$ cat src/rtl/counter_modulo_prog.sv
// counter_modulo_prog: runtime-programmable modulo counter with up/down
// counting, synchronous load, continuous / one-shot modes and a registered
// terminal-count pulse for cascading.
//
// Optional feature macro: COUNTER_WRAP_COUNT_EN
//   When defined, adds the WRAP_WIDTH parameter and the wrap_count output,
//   a saturating count of wraps since the last start (cleared on start,
//   kept across loads).
//
// Ports:
//   clk, reset   rising-edge clock, asynchronous active-high reset
//   enable       one count step per cycle while RUN
//   start        latch modulus/mode/dir, initialise counter, enter RUN
//   stop         abort to IDLE, counter held (highest priority)
//   mode         0 continuous, 1 one-shot (latched on start)
//   dir          0 up, 1 down (latched on start)
//   load         synchronous load of load_value (clamped to Meff-1)
//   load_value   value for load
//   modulus      M, 0 means full 2^CNT_WIDTH range (latched on start)
//   counter_out  registered count
//   tc           registered one-cycle wrap pulse
//   busy         high in RUN
//   done         one-cycle pulse at the end of a one-shot run
module counter_modulo_prog #(
  parameter int CNT_WIDTH = 8
`ifdef COUNTER_WRAP_COUNT_EN
  , parameter int WRAP_WIDTH = 8
`endif
) (
  input  logic                 clk,
  input  logic                 reset,
  input  logic                 enable,
  input  logic                 start,
  input  logic                 stop,
  input  logic                 mode,
  input  logic                 dir,
  input  logic                 load,
  input  logic [CNT_WIDTH-1:0] load_value,
  input  logic [CNT_WIDTH-1:0] modulus,
  output logic [CNT_WIDTH-1:0] counter_out,
  output logic                 tc,
  output logic                 busy,
  output logic                 done
`ifdef COUNTER_WRAP_COUNT_EN
  , output logic [WRAP_WIDTH-1:0] wrap_count
`endif
);

  typedef logic [CNT_WIDTH-1:0] cnt_t;
  // One bit wider than the counter so Meff = 2^CNT_WIDTH is representable.
  typedef logic [CNT_WIDTH:0]   ext_t;
  typedef enum logic [1:0] {IDLE, RUN, DONE} state_t;

  state_t state_q, state_d;
  cnt_t   cnt_q, cnt_d;
  cnt_t   mod_q, mod_d;
  logic   mode_q, mode_d;
  logic   dir_q, dir_d;
  logic   tc_q, tc_d;

  ext_t meff_q, meff_new, meff_sel;
  cnt_t last_q, last_new, clamp_val;

  function automatic ext_t to_meff(cnt_t m);
    return (m == '0) ? {1'b1, {CNT_WIDTH{1'b0}}} : {1'b0, m};
  endfunction

  always_comb begin
    meff_q   = to_meff(mod_q);
    meff_new = to_meff(modulus);
    last_q   = cnt_t'(meff_q - ext_t'(1));
    last_new = cnt_t'(meff_new - ext_t'(1));
    // A load coinciding with start is clamped against the modulus being latched.
    meff_sel  = start ? meff_new : meff_q;
    clamp_val = ({1'b0, load_value} < meff_sel) ? load_value
                                                : cnt_t'(meff_sel - ext_t'(1));
  end

  always_comb begin
    state_d = state_q;
    cnt_d   = cnt_q;
    mod_d   = mod_q;
    mode_d  = mode_q;
    dir_d   = dir_q;
    tc_d    = 1'b0;
    if (stop) begin
      state_d = IDLE;
    end else begin
      if (start) begin
        mod_d   = modulus;
        mode_d  = mode;
        dir_d   = dir;
        state_d = RUN;
        cnt_d   = dir ? last_new : '0;
      end else if (state_q == DONE) begin
        state_d = IDLE;
      end

      if (load) begin
        cnt_d = clamp_val;
      end else if (!start && state_q == RUN && enable) begin
        if (dir_q ? (cnt_q == '0) : (cnt_q == last_q)) begin
          tc_d = 1'b1;
          // One-shot parks on the terminal value; continuous wraps around.
          if (mode_q) state_d = DONE;
          else        cnt_d   = dir_q ? last_q : '0;
        end else begin
          cnt_d = dir_q ? cnt_q - cnt_t'(1) : cnt_q + cnt_t'(1);
        end
      end
    end
  end

  always_ff @(posedge clk or posedge reset) begin
    if (reset) begin
      state_q <= IDLE;
      cnt_q   <= '0;
      mod_q   <= '0;
      mode_q  <= 1'b0;
      dir_q   <= 1'b0;
      tc_q    <= 1'b0;
    end else begin
      state_q <= state_d;
      cnt_q   <= cnt_d;
      mod_q   <= mod_d;
      mode_q  <= mode_d;
      dir_q   <= dir_d;
      tc_q    <= tc_d;
    end
  end

`ifdef COUNTER_WRAP_COUNT_EN
  logic [WRAP_WIDTH-1:0] wrap_q;
  always_ff @(posedge clk or posedge reset) begin
    if (reset)                      wrap_q <= '0;
    else if (start && !stop)        wrap_q <= '0;
    else if (tc_d && wrap_q != '1)  wrap_q <= wrap_q + WRAP_WIDTH'(1);
  end
  assign wrap_count = wrap_q;
`endif

  assign counter_out = cnt_q;
  assign tc          = tc_q;
  assign busy        = (state_q == RUN);
  assign done        = (state_q == DONE);

endmodule

$ cat config.mk
export PLATFORM = ihp-sg13g2
export DESIGN_NAME = counter_modulo_prog
export DESIGN_NICKNAME = d
export VERILOG_FILES = /design/src/rtl/counter_modulo_prog.sv
export SDC_FILE = /design/constraint.sdc
export NUM_CORES = 1
export LEC_CHECK = 0
export BUFFER_PORTS_ARGS = -buffer_cell sg13g2_buf_4
export CORE_MARGIN = 18
export CORE_UTILIZATION = 57
export CTS_BUF_LIST = sg13g2_buf_4
export DETAILED_ROUTE_END_ITERATION = 8
export GPL_TIMING_DRIVEN = 1
export PLACE_DENSITY = 0.79
export SLEW_MARGIN = 20
export SYNTH_ARGS = -nofsm -noshare
export SYNTH_HDL_FRONTEND = slang
export SYNTH_SLANG_ARGS = --single-unit
$ cat constraint.sdc
create_clock -name clk -period 4.55 [get_ports clk]
set_input_delay 0.455 -clock clk [delete_from_list [all_inputs] [get_ports clk]]
set_output_delay 0.455 -clock clk [all_outputs]
set_load 0.02 [all_outputs]
==> results of run 1 <==
-- per-stage QoR --
stage	total power, mW	area, sq um	std cells	worst slack [ps]
final	0.633	4840	367	2280
after global routing	0.668	4840	367	2120
after CTS	0.632	4840	367	2290
after detailed placement	0.547	4750	359	2080
after global placement	0.542	4750	359	2210
after floorplan	0.477	4290	323	2790
-- worst max path at each step --
stage          slack (ps)  cells past startpoint   from        endpoint
2_1_floorplan        2790                     10  start  counter_out[2]
3_3_place_gp         2210                     11  start  counter_out[2]
3_5_place_dp         2080                     11  start  counter_out[5]
4_1_cts              2290                     11  start  counter_out[5]
5_1_grt              2120                     11  start  counter_out[5]
6_report             2280                     11  start  counter_out[5]
-- layout by cell type (no fill, tap or decap) --
master	n
a221oi_1	10
inv_1	21
o21ai_1	23
nand2b_1	8
a21oi_1	18
dfrbpq_1	21
or3_1	2
xnor2_1	20
nor4_2	5
nor2_1	32
buf_4	39
mux2_1	29
nor4_1	4
or4_1	3
a21o_2	2
buf_1	19
nand2_1	19
xor2_1	9
and3_1	2
nor2b_1	13
or2_1	4
nand3b_1	3
nand4_1	3
nand3_1	8
and2_1	9
nor3_1	18
a21o_1	5
and4_1	2
a22oi_1	16
-- sequential cells by signal, indices dropped and copies added (netlist names) --
signal       cells
mode_q           1
mod_q            8
state_q          2
dir_q            1
counter_out      8
tc               1
-- kinds of logic (layout without fill, tap and decap cells) --
logic type                Yosys count  count (layout)
AOI/OAI and AO/OA                  74              74
xor gates and xnor gates           29              29
buffers and inverters              35              79
DFF                                21              21
muxes                              29              29
and+or+nand+nor                   135             135
-- layout make-up --
| cell class | count | area [sq um] | share of cell area |
|---|---|---|---|
| multi-input combinational | 267 | 2990 | 0.618 |
| sequential | 21 | 1030 | 0.213 |
| timing repair buffer | 53 | 631 | 0.130 |
| inverter | 18 | 98.0 | 0.0202 |
| clock buffer | 5 | 72.6 | 0.0150 |
| clock inverter | 3 | 16.3 | 0.00337 |
-- report_power, final --
group          switching, mW  internal, mW  total (mW)
Combinational          0.123         0.116       0.239
Clock                 0.0433        0.0425      0.0859
Sequential            0.0295         0.278       0.308
-- worst reg2reg max path, stage delays in order (launching register included) --
cell and delay [ps]:
dfrbpq_1 230, buf_1 150, nor4_2 330, nand3b_1 180, a22oi_1 220, a221oi_1 80
o21ai_1 60, o21ai_1 250, mux2_1 200, a221oi_1 160
-- synthesized netlist by cell type --
cell / count
buf_8: 1
and3_1: 2
a21oi_1: 18
dfrbpq_1: 21
mux2_1: 29
nor4_1: 4
xor2_1: 9
nand4_1: 3
o21ai_1: 23
nor3_1: 18
or4_1: 3
and2_1: 9
xnor2_1: 20
a21o_2: 2
nand2_1: 19
a22oi_1: 16
a21o_1: 5
nor2b_1: 13
buf_1: 10
buf_2: 3
and4_1: 2
or3_1: 2
inv_1: 18
buf_4: 3
or2_1: 4
nor4_2: 5
a221oi_1: 10
nand2b_1: 8
nor2_1: 32
nand3_1: 8
nand3b_1: 3
-- layer usage --
metal / vias to the layer above / track usage / share of wire
Metal3: 100 / 0.129 / 0.44
Metal1: 1253 / - / -
Metal2: 1143 / 0.227 / 0.50
Metal5: - / 0 / 0
Metal4: 0 / 0.00399 / 0.065
==> flow_summary.toml, run 1 <==
[clocking]
cts_buffers = 5
clkTransAtPathRegs_ps = 40
cts_max_level = 2
cts_resized = 0
clock-sinks = 21
cts_hold_buffers = 0
cts_max_path_buffers = 2
clk_latency_ps = 190
cts_tree = "done"
cts_setup_buffers = 0
root_buffer = "buf_4"

[yosys]
avgSynthCellArea_sq_um = 13.3
syn_nets = 347
yosysTopAreaCellShare = 0.240
ys_ff_latch = 21
netlist_area_sq_um = 4290
synth_compound_area_frac = 0.183
synth-simple-area-share = 0.294
synth_cell_types = 31
synth_cells = 323
yosys-mux-area-fraction = 0.123
synth_top_area_cell = "dfrbpq_1"
seq_area_frac_synth = 0.240
yosysWarnings = 1
synthTopCellsByArea = "dfrbpq_1 (24%), mux2_1 (12%), xnor2_1 (6.8%)"
synth_comb_area_leader = "simple AND/OR/NAND/NOR gates"
yosys.area_share.xor_xnor = 0.0982

[worst_setup_path]
critPathTopFamily = "compound AO/OA/AOI/OAI gates"
worstSetupEndpointType = "flop"
path_buf_inv = 4
start_kind = "primary input"
worstPathRequired_ps = 4600
crit_type = "in -> reg"
rr_endpoint = "counter_out[5]"
cpMaxStageDelayCell = "o21ai_1"
crit_path_max_fanout = 7
cpPeakStageDelay_ps = 370
worstPathArrival_ps = 2320
crit_path_cell_trace = "buf_4, buf_1, buf_1, inv_1, a21oi_1, a21o_1, o21ai_1, and2_1, o21ai_1, mux2_1, a221oi_1"
ff2ff_path_depth = 9
r2r_start = "mod_q[1]"
r2r_slack_ps = 2530

[power_and_ir_drop]
p_leak_nw = 170
power_density_nw_per_um2 = 131
max-vdd-ir-drop_mv = 1.42

[run]
max-cap-violations = 0

[cells_and_area]
fillers = 391
fin_nets = 390
drive_gt1_frac = 0.125
n_antenna_cell = 0
area_delta_synth_final_pct = 12.9
final_core_util = 0.673

[route]
drt-pass1-iter-count = 4
drc = 0
dr_wl_metal3_microns = 4120
vias = 2496
via_per_inst = 6.80
dr_wl_metal4_microns = 613
first_iter_violations = 190
wire_per_inst_microns = 25.8
wl_metal2_microns = 4730
drt_wl_total_microns = 9460
antenna_left = 0

[global_routing]
antenna_found_initial = 0
track_usage = 0.0869
grt_pass1_vias = 2525
grt_pass1_wl_microns = 15400
grt_max_degree = 9
gr-total-overflow = 0

[placement]
io_buffers = 34
gp_congestion = 0.501
dp_hpwl_microns = 7670

[sta]
final-hold-violation-count = 0
fin_crit_sh = 0.499
hold_ws_ps = 318
setup_tns_ps = 0
rsz0062_at_grt = "false"
worst_pin_slew_ps = 469
skew_ps = 5.90
slew_viol_final = 0
setup_violations = 0
clock.fmax_ghz = 0.440
slew_headroom = 0.813
fin_crit_ps = 2270
fanout_violations = 0

[die]
die_area_sq_um = 15100
num_io_pins = 35
tap_cells = 0
die_h_microns = 123
rows = 22
die_w_microns = 123
coreArea_sq_um = 7190
initial_utilization = 0.596

[min_path]
min_to = "state_q[1]"
holdCritPathClass = "reg -> reg"
hold_depth = 2
hp-start = "state_q[0]"

[outcome]
status = "completed"
(Power assumes the default switching activity.)
==> run 2: changes to the inputs <==
ABC_AREA = 1   (was default)
CORE_UTILIZATION = 55   (was 57)
PLACE_DENSITY = 0.8   (was 0.79)
clock period = 2 ns   (was 4.55 ns; I/O delays follow)
==> run 2 against run 1 <==
Compared with the run above: register-to-register slack worse by 2400 ps; worst hold slack lost 150 ps; core utilization shrank 2.1 points; clock power increased by 140%; area after synthesis shrank 6.7%; global-route usage increased by 0.56 points; sequential share of layout area up 1.0 points; final cell count grew 16%; largest power group unchanged; routed wire length shrank 0.20%; via count increased by 4.5%; combinational power increased by 110%; setup slack lost 2100 ps.
==> flow_summary.toml, run 2 <==
[power_and_ir_drop]
max-vdd-ir-drop_mv = 3.72
power_density_nw_per_um2 = 303
pwr-share-comb = 0.366
p_sw_frac = 0.331
p_leak_nw = 171
seqPwrFrac = 0.485
netSwitchingPower_mw = 0.463
power_frac_clock = 0.150
intPower_mw = 0.934
total_power_mw = 1.40

[clocking]
root_buffer = "buf_4"
cts_tree = "done"
cts_buffers = 5
clock-sinks = 21
cts_hold_buffers = 0
cts_max_level = 2
cts_max_path_buffers = 2
clkTransAtPathRegs_ps = 40
clk_latency_ps = 200

[global_routing]
grt_max_degree = 9
track_usage = 0.0924
grt_pass1_wl_microns = 15200
grt_pass1_vias = 2482
antenna_found_initial = 0
gr-total-overflow = 0

[cells_and_area]
final_cells = 426
final_core_util = 0.653
fin_area_sq_um = 4610
multiInputGateArea_sq_um = 2540
layout_common_cells = "nand2_1 (101), inv_1 (56), nor2_1 (40)"
final_common_cell = "nand2_1"
fin_nets = 449
regArea_sq_um = 1030
fillers = 415
n_antenna_cell = 0
drive_gt1_frac = 0.113
area_delta_synth_final_pct = 15.4

[yosys]
netlist_area_sq_um = 4000
synth_cell_types = 27
avgSynthCellArea_sq_um = 10.7
seq_area_frac_synth = 0.257
synth_top_cells_by_count = "nand2_1 (101), inv_1 (53), nor2_1 (40), o21ai_1 (37), a21oi_1 (27)"
synthTopCellsByArea = "dfrbpq_1 (26%), nand2_1 (18%), o21ai_1 (8.4%)"
ys.flop_type = "dfrbpq_1"
yosysWarnings = 1
synth_top_area_cell = "dfrbpq_1"
yosysTopAreaCellShare = 0.257
syn_nets = 398
ys_ff_latch = 21
synth_most_common_cell = "nand2_1"
synth_cells = 374

[placement]
io_buffers = 34
numPlacedInstances = 415
dp_hpwl_microns = 7570
gp_congestion = 0.515
dp_slack_ps = 131
placed_cell_area_sq_um = 4500

[route]
drt-pass1-iter-count = 4
wire_per_inst_microns = 22.2
via_per_inst = 6.12
drc = 0
antenna_left = 0
dr_wl_metal3_microns = 4000
first_iter_violations = 138
wl_metal2_microns = 4690
dr_wl_metal4_microns = 735
vias = 2609
drt_wl_total_microns = 9450

[worst_setup_path]
r2r_slack_ps = 160
start_kind = "flop"
crit_path_max_fanout = 7
crit_type = "reg -> reg"
worstPathRequired_ps = 2070
worstPathArrival_ps = 1910
worstSetupEndpointType = "flop"

[run]
max-cap-violations = 0

[sta]
worst_pin_slew_ps = 297
final-hold-violation-count = 0
setup_violations = 0
setup_tns_ps = 0
fin_ws_ps = 160
clock.fmax_ghz = 0.543
slew_headroom = 0.882
fin_crit_ps = 1840
hold_ws_ps = 166
slew_viol_final = 0
rsz0062_at_grt = "false"
skew_ps = 10.2
fanout_violations = 0
fin_crit_sh = 0.920

[die]
coreArea_sq_um = 7070
rows = 22
die_h_microns = 121
die_w_microns = 121
die_area_sq_um = 14700
tap_cells = 0
initial_utilization = 0.566
num_io_pins = 35

[min_path]
holdCritPathClass = "in -> reg"

[outcome]
status = "completed"
run 2: metal layers:
layer	track usage	part of all wire
Metal5	0	0.0020
Metal4	0.00293	0.078
Metal2	0.244	0.50
Metal3	0.136	0.42
run 2: worst paths after layout:
path                       startpoint        endpoint  cells after the start
setup / recovery             mod_q[0]  counter_out[5]                     14
hold / removal                   stop      state_q[1]                      2
setup reg to reg             mod_q[0]  counter_out[5]                     14
hold reg to reg              mod_q[3]        mod_q[3]                      2
max in group asynchronous       reset  counter_out[5]                      4
min in group asynchronous       reset        mod_q[4]                      2
run 2: cells by family (layout without fill, tap and decap cells):
group / after synthesis / in the layout / share of synthesized area
DFF: 21 / 21 / 0.257
buffers and inverters: 66 / 118 / 0.107
and+or+nand+nor: 186 / 186 / 0.363
muxes: 2 / 2 / 0.00908
xor gates and xnor gates: 22 / 22 / 0.0799
AOI/OAI and AO/OA: 77 / 77 / 0.184
run 2: area by class of cell:
| type | count | area share |
|---|---|---|
| Clock buffer | 5 | 0.0157 |
| Timing Repair Buffer | 55 | 0.141 |
| Sequential cell | 21 | 0.223 |
| Multi-Input combinational cell | 287 | 0.551 |
| Clock inverter | 3 | 0.00354 |
| Inverter | 55 | 0.0657 |
run 2: timing repair:
item / CTS / global route
setup buffers: 0 / 3
setup endpoints to repair: 0 / 7
gates resized for setup: 0 / 1
run 2: power groups by stage:
stage          combinational (mW)  sequential (mW)  clock, mW
2_1_floorplan               0.345            0.676          0
3_3_place_gp                0.489            0.683          0
3_5_place_dp                0.496            0.683          0
4_1_cts                     0.502            0.676      0.212
5_1_grt                     0.566            0.683      0.230
6_report                    0.510            0.677      0.209
run 2: worst max-delay path: stages (launching register included):
cell and delay (ps):
dfrbpq_1 250, nor2_2 120, nand3_1 160, nor2_2 90, nand3_1 150, xnor2_1 170
xnor2_1 130, nand2_2 110, nand2_2 80, nand2_1 140, nand2_2 70, nand3_1 80
nand2_1 70, nor2_1 40, nor2_1 50
==> run 3: changes to the inputs <==
CORE_UTILIZATION = 47   (was 55)
SKIP_LAST_GASP = 1   (was default)
==> run 3 against run 2 <==
Compared with the run above: clock-buffer cell count did not move; sequential share of layout area down 0.13 points; first-iteration DRC count rose by 26%; power is 0.93% lower; global-route usage fell by 1.1 points; design area rose by 0.75%; final cell count is 1.2% higher; clock power decreased by 5%; core utilization shrank 9.4 points; fmax increased by 3.0%; register-to-register slack better by 50 ps; combinational power decreased by 1%; critical endpoint is now counter_out[6]; largest power group unchanged.
==> flow_summary.toml, run 3 (same netlist as run 2, synthesis figures left out) <==
[worst_setup_path]
crit_path_cell_trace = "nor2_2, nand3_1, nor2_2, nand3_1, xnor2_1, xnor2_1, nand2_2, nand2_2, buf_1, nand2_1, nand3_1, nand2_1, nor2b_1, nor2_1"
start_kind = "flop"
cpPeakStageDelay_ps = 230
rr_endpoint = "counter_out[6]"
r2r_slack_ps = 210
worstPathRequired_ps = 2080
ff2ff_path_depth = 14
r2r_start = "mod_q[0]"
worstSetupEndpointType = "flop"
crit_start = "mod_q[0]"
critPathTopFamily = "simple AND/OR/NAND/NOR gates"
path_buf_inv = 1
crit_top_cell = "nand3_1"
cpMaxStageDelayCell = "dfrbpq_2"
worst-path-stages = 14
worstPathArrival_ps = 1860
cp-endpoint = "counter_out[6]"
crit_type = "reg -> reg"
crit_path_max_fanout = 7

[power_and_ir_drop]
p_leak_nw = 247
max-vdd-ir-drop_mv = 2.92
power_density_nw_per_um2 = 298

[die]
die_area_sq_um = 16400
tap_cells = 0
rows = 24
die_h_microns = 128
coreArea_sq_um = 8320
initial_utilization = 0.481
die_w_microns = 128
num_io_pins = 35

[sta]
worst_pin_slew_ps = 308
setup_tns_ps = 0
setup_violations = 0
rsz0062_at_grt = "false"
skew_ps = 6.58
clock.fmax_ghz = 0.560
fin_crit_ps = 1790
slew_viol_final = 0
slew_headroom = 0.877
fin_crit_sh = 0.893
final-hold-violation-count = 0
fanout_violations = 0

[clocking]
cts_tree = "done"
clk_latency_ps = 190
clkTransAtPathRegs_ps = 50
cts_max_path_buffers = 2
root_buffer = "buf_4"
cts_buffers = 5
cts_max_level = 2
clock-sinks = 21

[placement]
io_buffers = 34
dp_hpwl_microns = 7500
gp_congestion = 0.496
placed_cell_area_sq_um = 4520

[global_routing]
gr-total-overflow = 0
grt_max_degree = 9
grt_pass1_vias = 2553
antenna_found_initial = 0
grt_pass1_wl_microns = 15100
track_usage = 0.0818

[cells_and_area]
fin_area_sq_um = 4650
fillers = 509
layout_common_cells = "nand2_1 (101), inv_1 (56), nor2_1 (40)"
final_common_cell = "nand2_1"
fin_nets = 454
area_delta_synth_final_pct = 16.3
regArea_sq_um = 1030
drive_gt1_frac = 0.109
multiInputGateArea_sq_um = 2540
n_antenna_cell = 0

[route]
antenna_left = 0
wl_metal2_microns = 4490
drt_wl_total_microns = 9160
first_iter_violations = 174
wire_per_inst_microns = 21.3
drc = 0
drt-pass1-iter-count = 4
routed.top_layer = "Metal5"
vias = 2578
dr_wl_metal3_microns = 4030
via_per_inst = 5.98
dr_wl_metal4_microns = 628

[run]
max-cap-violations = 0

[min_path]
hp-start = "modulus[7]"
holdCritPathClass = "in -> reg"

[outcome]
status = "completed"
## run 3: cell count changes in the layout (fill, tap and decap cells not counted), sizes merged
cell	change
buf	+5
## run 3: worst min-delay path by stage
stage          endpoint  slack [ps]  cells past startpoint
6_report       mod_q[7]         190                      3
5_1_grt          mode_q         180                      2
4_1_cts        mod_q[7]         180                      3
3_5_place_dp   mod_q[2]         300                      2
3_3_place_gp   mod_q[6]         290                      2
2_1_floorplan  mod_q[2]         280                      2
## run 3: worst min-delay path, cell delays in order
cell and delay [ps]:
buf_4 70, inv_1 30, o21ai_1 50
## run 3: layout make-up
| class | count | share of cell area |
|---|---|---|
| Timing Repair Buffer | 60 | 0.147 |
| Multi-Input combinational cell | 287 | 0.547 |
| Clock buffer | 5 | 0.0156 |
| Sequential cell | 21 | 0.222 |
| Clock inverter | 3 | 0.00351 |
| Inverter | 55 | 0.0652 |
## run 3: timing repair
action,in CTS,in global routing
hold buffers,0,0
resized for setup,0,1
endpoints found under the setup margin,0,9
setup buffers,0,5
## run 3: per-stage QoR
step / hold WS (ps) / util / setup WS (ps) / cells / power [mW]
floorplan: 278 / - / 511 / 374 / 1.02
global placement: 293 / 0.543 / 234 / 418 / 1.17
detailed placement: 301 / 0.543 / 189 / 418 / 1.18
CTS: 179 / 0.554 / 154 / 426 / 1.38
global route: 181 / 0.559 / 19.7 / 431 / 1.47
finish: 189 / 0.559 / 214 / 431 / 1.38
## run 3: routing by layer
layer / vias up / GRT usage
Metal5: - / 0
Metal4: 4 / 0.00471
Metal3: 105 / 0.124
Metal2: 1144 / 0.209
Metal1: 1325 / -
## run 3: report_power, final
| group | switching, mW | internal (mW) |
|---|---|---|
| combinational | 0.291 | 0.213 |
| clock | 0.101 | 0.0967 |
| sequential | 0.0554 | 0.626 |
| total | 0.447 | 0.936 |
